$ cat src/rtl/gray_ptr_fifo_ctrl.sv
// rtl/gray_ptr_fifo_ctrl.sv - single-clock FIFO with registered Gray read/write pointers
// Full/empty come from the Gray pointers so the same compare works once the FIFO is split across clocks.
module gray_ptr_fifo_ctrl #(
  parameter int N      = 8,
  parameter int ADDR_W = 3
) (
  input  logic              clk_i,
  input  logic              rst_i,
  input  logic              flush_i,
  input  logic              in_valid_i,
  output logic              in_ready_o,
  input  logic [N-1:0]      in_data_i,
  output logic              out_valid_o,
  input  logic              out_ready_i,
  output logic [N-1:0]      out_data_o,
  output logic [ADDR_W:0]   wptr_gray_o,
  output logic [ADDR_W:0]   rptr_gray_o,
  output logic [ADDR_W:0]   level_o
);

  localparam int DEPTH = 1 << ADDR_W;

  logic [N-1:0]    mem [DEPTH];
  logic [ADDR_W:0] wbin, rbin, wbin_nxt, rbin_nxt;
  logic [ADDR_W:0] wgray, rgray, level_q;
  logic [ADDR_W:0] full_cmp;
  logic            full, empty, push, pop;

  // Full: write pointer has lapped read pointer once, i.e. top two Gray bits inverted.
  generate
    if (ADDR_W == 1) begin : g_full_w1
      assign full_cmp = ~rgray;
    end else begin : g_full_wn
      assign full_cmp = {~rgray[ADDR_W:ADDR_W-1], rgray[ADDR_W-2:0]};
    end
  endgenerate

  assign empty = (wgray == rgray);
  assign full  = (wgray == full_cmp);

  assign in_ready_o  = ~full;
  assign out_valid_o = ~empty;
  assign push        = in_valid_i & ~full;
  assign pop         = out_ready_i & ~empty;

  always_comb begin
    wbin_nxt = wbin + {{ADDR_W{1'b0}}, push};
    rbin_nxt = rbin + {{ADDR_W{1'b0}}, pop};
  end

  always_ff @(posedge clk_i) begin
    if (rst_i || flush_i) begin
      wbin    <= '0;
      rbin    <= '0;
      wgray   <= '0;
      rgray   <= '0;
      level_q <= '0;
    end else begin
      wbin    <= wbin_nxt;
      rbin    <= rbin_nxt;
      wgray   <= wbin_nxt ^ (wbin_nxt >> 1);
      rgray   <= rbin_nxt ^ (rbin_nxt >> 1);
      level_q <= wbin_nxt - rbin_nxt;
    end
  end

  always_ff @(posedge clk_i) begin
    if (!rst_i && !flush_i && push) begin
      mem[wbin[ADDR_W-1:0]] <= in_data_i;
    end
  end

  assign out_data_o  = mem[rbin[ADDR_W-1:0]];
  assign wptr_gray_o = wgray;
  assign rptr_gray_o = rgray;
  assign level_o     = level_q;

  // A clear may jump several Gray bits at once, so steps are only checked after ordinary cycles.
  logic [ADDR_W:0] wgray_prev, rgray_prev;
  logic            step_chk;

  always_ff @(posedge clk_i) begin
    if (step_chk) begin
      assert ($countones(wgray_prev ^ wgray) <= 1);
      assert ($countones(rgray_prev ^ rgray) <= 1);
    end
    assert (!(in_valid_i && in_ready_o && full));
    assert (!(out_ready_i && out_valid_o && empty));
    wgray_prev <= wgray;
    rgray_prev <= rgray;
    step_chk   <= ~rst_i & ~flush_i;
  end

endmodule

$ cat config.mk
export PLATFORM = asap7
export DESIGN_NAME = gray_ptr_fifo_ctrl
export DESIGN_NICKNAME = d
export VERILOG_FILES = /design/src/rtl/gray_ptr_fifo_ctrl.sv
export SDC_FILE = /design/constraint.sdc
export NUM_CORES = 1
export LEC_CHECK = 0
export BUFFER_PORTS_ARGS = -buffer_cell BUFx2_ASAP7_75t_R
export CAP_MARGIN = 0
export CORE_ASPECT_RATIO = 0.75
export CORE_UTILIZATION = 50
export CORNER = TC
export DETAILED_ROUTE_END_ITERATION = 10
export GPL_ROUTABILITY_DRIVEN = 0
export PLACE_DENSITY = 0.68
export SYNTH_ARGS = -nofsm -noshare
export SYNTH_HDL_FRONTEND = slang
export SYNTH_SLANG_ARGS = --single-unit
$ cat constraint.sdc
# times in ps, capacitances in fF
create_clock -name clk_i -period 845 [get_ports clk_i]
set_input_delay 0 -clock clk_i [delete_from_list [all_inputs] [get_ports clk_i]]
set_output_delay 0 -clock clk_i [all_outputs]
set_load 0.5 [all_outputs]
==> results.yml, run 1 <==
cts:
  cts.sinks: 82
  ctsHoldBuffers: 23
  clkLatencyLatePin_ps: 63
  cts_resized: 0
  cts_setup_buffers: 0
  cts_root_buf: "BUFx4"
  path_clk_slew_ps: 25
  ctsLongestPathBuffers: 2
  htreeDepth: 3
  cts_tree: "built"
  cts_buffers: 9
timing:
  period_needed_ps: 452
  fin_skew_ps: 4.28
  tightestPinTransition_ps: 167
  fin_setup_tns_ps: 0
  slew-limit-headroom_pct: 47.9
  final_max_slew_viol_count: 0
  final-setup-viol-count: 0
  fmax_mhz: 2210
  finalHoldWorstSlack_ps: 1.84
  rsz0062_at_grt: "no"
  post-route-period-util_pct: 53.5
  hold_viol_final: 0
yosys:
  synth_cells: 455
  synth_area_um2: 58.5
  yosys_most_used_dff: "DFFHQNx1"
  synth_top_area_share_pct: 40.9
  synthTopCellsByCount: "DFFHQNx1, NAND2x1, OA21x2"
  ys_seq_area_share_pct: 40.9
  async_reset_ff_share_pct: 0
  synth_area_leader_cell: "DFFHQNx1"
  yosysWarnings: 1
  synth-seq-cells: 82
  synth.most_common_cell: "DFFHQNx1"
  syn_nets: 470
  syn_area_per_cell_um2: 0.128
  synth.area.top_cells: "DFFHQNx1, NAND2x1, OA21x2"
  synthDistinctLibCells: 30
power:
  power_leakage_nw: 62.0
  internal_power_w: 0.000190
  p_clk_share_pct: 31.6
  p_per_area_mw_per_mm2: 3880
  seqPwrFrac_pct: 53.1
  vdd_drop_max_v: 0.00115
  p_comb_share_pct: 15.3
  switchingPower_w: 0.0000573
  p_sw_share_pct: 23.2
grt:
  gr-total-overflow: 0
  grt_pass1_vias: 3417
  grt_first_pass_wirelength_um: 1660
  grtUsageTotal_pct: 7.98
  grt_max_degree: 44
critical_path:
  worstPathArrival_ps: 507
  start_kind: "flip-flop"
  cp_max_fo: 43
  path_class: "reg -> reg"
  crit_chain: "BUFx3, INVx1, AND2x2, AND2x2, AOI211x1, FAx1, FAx1, XNOR2x2, OR3x1, AOI22x1, OA21x2"
  max_stage_delay_ps: 61
  slowest_stage: "BUFx3"
  end_kind: "flip-flop"
  worstPathRequired_ps: 900
die:
  coreArea_um2: 114
  row_count: 34
  die_w_um: 14.5
  start_util_pct: 51.3
  io-pin-count: 35
  die-area_um2: 165
  die_h_um: 11.4
drt:
  vias: 3868
  m2_length_um: 446
  routedWlPerCell_um: 1.81
  top_layer_used: "M5"
  m4_length_um: 89
  avgViaCountPerCell: 6.83
  drt_iter0_drc: 59
  drcViolationCount: 0
  routed_wl_um: 1020
  ant_nets: 0
  m3_length_um: 457
  dr.pass1.iters: 4
layout:
  synthToLayoutAreaGrowth_pct: 8.91
  antenna_cells: 0
  layout-drive-gt1-share_pct: 41.0
  fillers: 607
  nets: 509
run_status:
  status: "finished, final reports clean"
placed_design:
  hpwl_um: 694
  port_buffers: 34
hold_path:
  min_path_type: "in -> reg"
flow_run:
  maxCapViolCount: 0
## kinds of logic after synthesis
logic type / after synthesis / share of synthesized area, %
DFF: 82 / 40.9
adders and majority gates: 2 / 0.698
and+or+nand+nor: 150 / 23.0
buffers and inverters: 80 / 8.98
AOI/OAI and AO/OA: 127 / 22.5
xor gates and xnor gates: 14 / 3.87
## sequential cells by signal, indices dropped and copies added, names as in the netlist
register,count
wptr_gray_o,3
rbin,4
mem,64
wbin,4
level_o,4
rptr_gray_o,3
## per-stage QoR
stage | area [um^2] | cells | setup WS (ps) | total power [W] | util, %
after floorplan | 58.5 | 455 | 445 | 0.000165 | -
after global placement | 59.9 | 526 | 395 | 0.000172 | 52.6
after detailed placement | 59.9 | 526 | 389 | 0.000172 | 52.6
after CTS | 63.5 | 564 | 392 | 0.000248 | 55.7
after global routing | 63.7 | 566 | 376 | 0.000254 | 55.8
final | 63.7 | 566 | 393 | 0.000247 | 55.8
## metal layers
| layer | global-route usage [%] | up-vias |
|---|---|---|
| M6 | 0 | 0 |
| M1 | - | 1559 |
| M7 | 0 | - |
| M3 | 14.7 | 182 |
| M2 | 19.6 | 2092 |
| M5 | 2.02 | 0 |
| M4 | 2.68 | 35 |
## path summary, 6_finish.rpt
| check | start | endpoint | slack (ps) | cells past startpoint |
|---|---|---|---|---|
| worst min-delay path | in_data_i[7] | mem[0][7] | 2 | 4 |
| worst max-delay path | rbin[0] | level_o[3] | 393 | 11 |
| worst min register to register | mem[6][2] | mem[6][2] | 64 | 2 |
| worst max register to register | rbin[0] | level_o[3] | 393 | 11 |
## layout make-up
cell class | count | area, um^2 | area share, %
timing repair buffer | 61 | 4.48 | 7.03
tap | 68 | 1.98 | 3.11
clock buffer | 15 | 1.90 | 2.98
inverter | 47 | 2.10 | 3.30
sequential | 82 | 23.9 | 37.6
multi-input combinational | 293 | 29.3 | 46.0
## cells in the final DEF (no fill, tap or decap)
cell type  synthesis  layout
OA21x2            62      62
DFFHQNx1          82      82
NAND2x1           74      74
AOI22x1            1       1
BUFx4f             1       4
FAx1               2       2
AND4x1             4       4
BUFx4              0       9
INVx3              1       1
BUFx24             0       1
OR5x1              2       2
XOR2x1             1       1
XOR2x2             1       1
BUFx3             10       2
OR2x2             10      10
INVx1             45      45
AO21x1            28      28
BUFx2             16      60
NOR2x1            22      22
OAI21x1           10      10
OR3x1             14      14
AND4x2             2       2
NOR3x1             1       1
INVx2              1       1
OR4x1              5       5
AND3x1             2       2
XNOR2x2           12      12
AND2x2            14      14
OA211x2           25      25
AOI211x1           1       1
## power by group through the flow
stage                     sequential [W]  combinational [W]  clock [W]
after floorplan                 0.000136          0.0000289          0
after CTS                       0.000131          0.0000380  0.0000790
after detailed placement        0.000136          0.0000361          0
after global routing            0.000132          0.0000399  0.0000823
after global placement          0.000136          0.0000359          0
final                           0.000131          0.0000379  0.0000780
## worst max-delay path: cells and delay by family, from the launching register on
kind | cells | cell delay, ps
AOI/OAI and AO/OA | 3 | 63
and+or+nand+nor | 3 | 99
xor gates and xnor gates | 1 | 44
DFF | 1 | 53
buffers and inverters | 2 | 120
adders and majority gates | 2 | 60
Note: power is estimated with default switching activity, not from simulation.
==> run 2: changes to the inputs <==
--- a/config.mk
+++ b/config.mk
@@ -5,6 +5,7 @@
 export SDC_FILE = /design/constraint.sdc
 export NUM_CORES = 1
 export LEC_CHECK = 0
+export ABC_AREA = 1
 export BUFFER_PORTS_ARGS = -buffer_cell BUFx2_ASAP7_75t_R
 export CAP_MARGIN = 0
 export CORE_ASPECT_RATIO = 0.75
==> constraint.sdc (replaced) <==
# times in ps, capacitances in fF
create_clock -name clk_i -period 470 [get_ports clk_i]
set_input_delay 0 -clock clk_i [delete_from_list [all_inputs] [get_ports clk_i]]
set_output_delay 0 -clock clk_i [all_outputs]
set_load 0.5 [all_outputs]
==> results.yml, run 2 <==
drt:
  top_layer_used: "M5"
  routed_wl_um: 1030
  m4_length_um: 79
  m3_length_um: 454
  vias: 3682
  drt_iter0_drc: 54
  m2_length_um: 463
  drcViolationCount: 0
  ant_nets: 0
  routedWlPerCell_um: 1.86
  dr.pass1.iters: 4
  avgViaCountPerCell: 6.66
timing:
  post-route-period-util_pct: 85.4
  slew-limit-headroom_pct: 50.6
  final-setup-viol-count: 0
  fmax_mhz: 2490
  fin_skew_ps: 3.41
  fin_setup_tns_ps: 0
  final_max_slew_viol_count: 0
  hold_viol_final: 0
  period_needed_ps: 401
  tightestPinTransition_ps: 158
  rsz0062_at_grt: "no"
cts:
  ctsLongestPathBuffers: 2
  cts_buffers: 9
  htreeDepth: 3
  path_clk_slew_ps: 24
  cts.sinks: 82
  cts_resized: 0
  cts_setup_buffers: 0
  ctsHoldBuffers: 21
  cts_tree: "built"
  clkLatencyLatePin_ps: 63
  cts_root_buf: "BUFx4"
grt:
  grt_pass1_vias: 3335
  grtUsageTotal_pct: 8.09
  gr-total-overflow: 0
  grt_first_pass_wirelength_um: 1650
  grt_max_degree: 33
critical_path:
  end_kind: "flip-flop"
  cp_max_fo: 5
  start_kind: "flip-flop"
  slowest_stage: "DFFHQNx1"
  cp_common_cell: "NOR2x1"
  worstPathRequired_ps: 529
  worstPathArrival_ps: 460
  rr_worst_depth: 14
  max_stage_delay_ps: 81
  path_class: "reg -> reg"
  regToRegSetupSlack_ps: 69
  crit_chain: "XOR2x1, NOR2x1, AOI21x1, NAND2x2, INVx1, NOR2x1, OA21x2, FAx1, FAx1, INVx1, OAI21x1, NAND2x1, AND2x2, NOR2x1"
layout:
  layout_common_cells: "AO21x1, DFFHQNx1, BUFx2"
  layout-drive-gt1-share_pct: 30.3
  final_common_cell: "AO21x1"
  synthToLayoutAreaGrowth_pct: 7.25
  nets: 495
  final_cell_area_um2: 62.3
  largest_reg_flops: 64
  antenna_cells: 0
  finalNonFillerCells: 553
placed_design:
  port_buffers: 34
  place_area_um2: 59.0
  place_inst: 514
  hpwl_um: 665
yosys:
  synth_area_leader_cell: "DFFHQNx1"
  yosys_most_used_dff: "DFFHQNx1"
  ys_seq_area_share_pct: 41.2
  synth.area.top_cells: "DFFHQNx1, AO21x1, NOR2x1"
  syn_nets: 453
  syn_area_per_cell_um2: 0.133
  synth_area_um2: 58.1
  async_reset_ff_share_pct: 0
  synth.most_common_cell: "AO21x1"
  yosysWarnings: 1
  synthTopCellsByCount: "AO21x1, DFFHQNx1, NOR2x1"
  synth_cells: 438
  synth_top_area_share_pct: 41.2
  synth-seq-cells: 82
  synthDistinctLibCells: 27
die:
  die_h_um: 11.3
  io-pin-count: 35
  coreArea_um2: 114
  die-area_um2: 164
  row_count: 34
  die_w_um: 14.4
  start_util_pct: 51.2
power:
  vdd_drop_max_v: 0.00178
  p_per_area_mw_per_mm2: 6700
  power_leakage_nw: 58.5
  fin_total_pwr_w: 0.000417
hold_path:
  min_path_type: "in -> reg"
  min_path_cells: 4
run_status:
  status: "finished, final reports clean"
flow_run:
  maxCapViolCount: 0
==> run 2: changes by cell type in the layout (fill, tap and decap cells not counted), moves of 22 or more <==
cell,change
NAND2x1,-24
NOR2x1,+29
INVx1,-22
OA211x2,-25
AO21x1,+79
OA21x2,-26
==> run 2: kinds of logic (layout without fill, tap and decap cells) <==
logic type                 after synthesis  count (layout)  synth area share (%)
DFF                                     82              82                  41.2
xor gates and xnor gates                15              15                  4.24
adders and majority gates                2               2                 0.703
AOI/OAI and AO/OA                      158             158                  25.3
and+or+nand+nor                        127             127                  20.1
buffers and inverters                   54             101                  8.51
==> run 2: layout make-up <==
class                           instances  area, um^2
Timing Repair Buffer                   61        4.51
Inverter                               24        1.06
Tap cell                               68        1.98
Clock inverter                          1      0.0729
Fill cell                             602        51.2
Multi-Input combinational cell        302        29.2
Sequential cell                        82        23.9
Clock buffer                           15        1.53
==> run 2: path summary, 6_finish.rpt <==
kind / start / endpoint
worst max register to register: wbin[3] / level_o[3]
worst min-delay path: in_data_i[7] / mem[6][7]
worst min register to register: mem[3][2] / mem[3][2]
worst max-delay path: wbin[3] / level_o[3]
==> run 2: routing by layer <==
| layer | up-vias | track usage (%) |
|---|---|---|
| M7 | - | 0 |
| M5 | 0 | 2.04 |
| M3 | 151 | 15.1 |
| M2 | 1989 | 19.6 |
| M1 | 1509 | - |
| M4 | 33 | 2.87 |
| M6 | 0 | 0 |
==> run 2: where the power goes <==
| group | switching (W) | internal, W | total (W) |
|---|---|---|---|
| registers | 0.00000882 | 0.000226 | 0.000235 |
| clock network | 0.0000668 | 0.0000549 | 0.000122 |
| logic | 0.0000251 | 0.0000360 | 0.0000612 |
==> run 2: critical path: cells and delay by family (launching register included) <==
family | cells | cell delay, ps
DFF | 1 | 81
buffers and inverters | 2 | 38
adders and majority gates | 2 | 67
xor gates and xnor gates | 1 | 37
and+or+nand+nor | 6 | 108
AOI/OAI and AO/OA | 3 | 64
==> run 2: stage by stage <==
stage | setup WS (ps) | hold WS, ps | utilization (%)
3_3_place_gp | 78.4 | 37.2 | 52.0
5_1_grt | 52.0 | 0.296 | 54.9
3_5_place_dp | 68.0 | 37.4 | 52.0
4_1_cts | 71.0 | 0.0382 | 54.8
2_1_floorplan | 102 | 8.20 | -
6_report | 68.7 | 1.11 | 54.9
==> run 3: changes to the inputs <==
--- a/config.mk
+++ b/config.mk
@@ -13,6 +13,7 @@
 export CORNER = TC
 export DETAILED_ROUTE_END_ITERATION = 10
 export GPL_ROUTABILITY_DRIVEN = 0
+export HOLD_SLACK_MARGIN = 6.0
 export PLACE_DENSITY = 0.68
 export SYNTH_ARGS = -nofsm -noshare
 export SYNTH_HDL_FRONTEND = slang
==> results.yml, run 3 (synthesized netlist as in run 2, its figures left out) <==
layout:
  layout-drive-gt1-share_pct: 32.5
  multiInputGateArea_um2: 29.2
  fillers: 599
  seq_area_um2: 23.9
  finalNonFillerCells: 569
  largest_reg_flops: 64
  final_common_cell: "AO21x1"
  synthToLayoutAreaGrowth_pct: 9.26
  antenna_cells: 0
  layout_common_cells: "AO21x1, DFFHQNx1, BUFx2"
  nets: 511
critical_path:
  end_kind: "flip-flop"
  worstPathRequired_ps: 529
  rr_worst_depth: 14
  cp_max_fo: 5
  worstPathArrival_ps: 460
  path_class: "reg -> reg"
  start_kind: "flip-flop"
timing:
  tightestPinTransition_ps: 160
  slew-limit-headroom_pct: 50.0
  period_needed_ps: 401
  hold_viol_final: 0
  fmax_mhz: 2500
  final-setup-viol-count: 0
  rsz0062_at_grt: "no"
  fin_skew_ps: 3.38
  final_max_slew_viol_count: 0
  worst_slack_ps: 69.3
  post-route-period-util_pct: 85.3
  fin_setup_tns_ps: 0
cts:
  cts_root_buf: "BUFx4"
  htreeDepth: 3
  cts_buffers: 9
  clkLatencyLatePin_ps: 63
  cts.sinks: 82
  path_clk_slew_ps: 23
  cts_tree: "built"
  ctsLongestPathBuffers: 2
drt:
  m3_length_um: 476
  vias: 3778
  m4_length_um: 78
  m2_length_um: 467
  avgViaCountPerCell: 6.64
  drt_iter0_drc: 45
  routedWlPerCell_um: 1.85
  routed_wl_um: 1050
  drcViolationCount: 0
  ant_nets: 0
  dr.pass1.iters: 4
power:
  fin_total_pwr_w: 0.000420
  p_comb_share_pct: 15.3
  switchingPower_w: 0.000102
  power_leakage_nw: 60.0
  internal_power_w: 0.000319
  p_clk_share_pct: 28.9
  p_sw_share_pct: 24.2
  vdd_drop_max_v: 0.00177
  p_per_area_mw_per_mm2: 6620
  seqPwrFrac_pct: 55.8
die:
  die_h_um: 11.3
  start_util_pct: 51.2
  die-area_um2: 164
  row_count: 34
  io-pin-count: 35
  die_w_um: 14.4
  coreArea_um2: 114
grt:
  grtUsageTotal_pct: 8.28
  gr-total-overflow: 0
  grt_first_pass_wirelength_um: 1690
  grt_max_degree: 33
  grt_pass1_vias: 3437
hold_path:
  min_path_cells: 4
  min_path_type: "in -> reg"
placed_design:
  place_inst: 514
  hpwl_um: 665
  port_buffers: 34
  dp_slack_ps: 68.0
flow_run:
  maxCapViolCount: 0
run_status:
  status: "finished, final reports clean"
==> run 3: changes by cell type in the layout (fill, tap and decap cells not counted) <==
cell | before | now
BUFx2 | 59 | 75
==> run 3: cell type report <==
type,count,share of cell area [%]
inverters,24,1.68
clock inverters,1,0.115
clock buffers,15,2.41
repair buffers,77,8.94
well taps,68,3.12
flip-flops and latches,82,37.7
multi-input cells,302,46.1
==> run 3: worst max-delay path, cell delays in order (launching register included) <==
cell and delay [ps]:
DFFHQNx1 81, XOR2x1 37, NOR2x1 21, AOI21x1 26, NAND2x2 19, INVx1 18
NOR2x1 15, OA21x2 25, FAx1 30, FAx1 36, INVx1 21, OAI21x1 14
NAND2x1 18, AND2x2 24, NOR2x1 11
==> run 3: final timing paths <==
path              startpoint         end  slack [ps]
hold / removal       flush_i  level_o[1]          14
setup reg to reg     wbin[3]  level_o[3]          69
hold reg to reg    mem[3][1]   mem[3][1]          65
setup / recovery     wbin[3]  level_o[3]          69
==> run 3: per-layer routing <==
layer | part of all wire (%) | GRT usage [%] | up-vias
M1 | - | - | 1541
M2 | 44 | 19.7 | 2042
M3 | 45 | 15.8 | 160
M4 | 7.4 | 2.89 | 35
M5 | 2.7 | 2.10 | 0
M6 | 0 | 0 | 0
M7 | 0 | 0 | -
==> run 3: power groups by stage <==
stage	sequential, W	combinational (W)	clock (W)
CTS	0.000235	0.0000643	0.000123
floorplan	0.000242	0.0000465	0
detailed placement	0.000243	0.0000582	0
finish	0.000235	0.0000641	0.000122
global route	0.000235	0.0000675	0.000130
global placement	0.000243	0.0000578	0
==> run 3: stage by stage <==
stage | area, um^2 | utilization, % | hold slack [ps]
3_5_place_dp | 59.0 | 52.0 | 37.4
3_3_place_gp | 59.0 | 52.0 | 37.2
6_report | 63.5 | 55.9 | 14.0
5_1_grt | 63.5 | 55.9 | 12.6
2_1_floorplan | 58.1 | - | 8.20
4_1_cts | 63.5 | 55.9 | 11.1
==> run 3: what timing repair did <==
action,CTS,global route
hold endpoints to repair,71,0
endpoints found under the setup margin,0,0
hold buffers,39,0
setup buffers,0,0
resized for setup,0,0
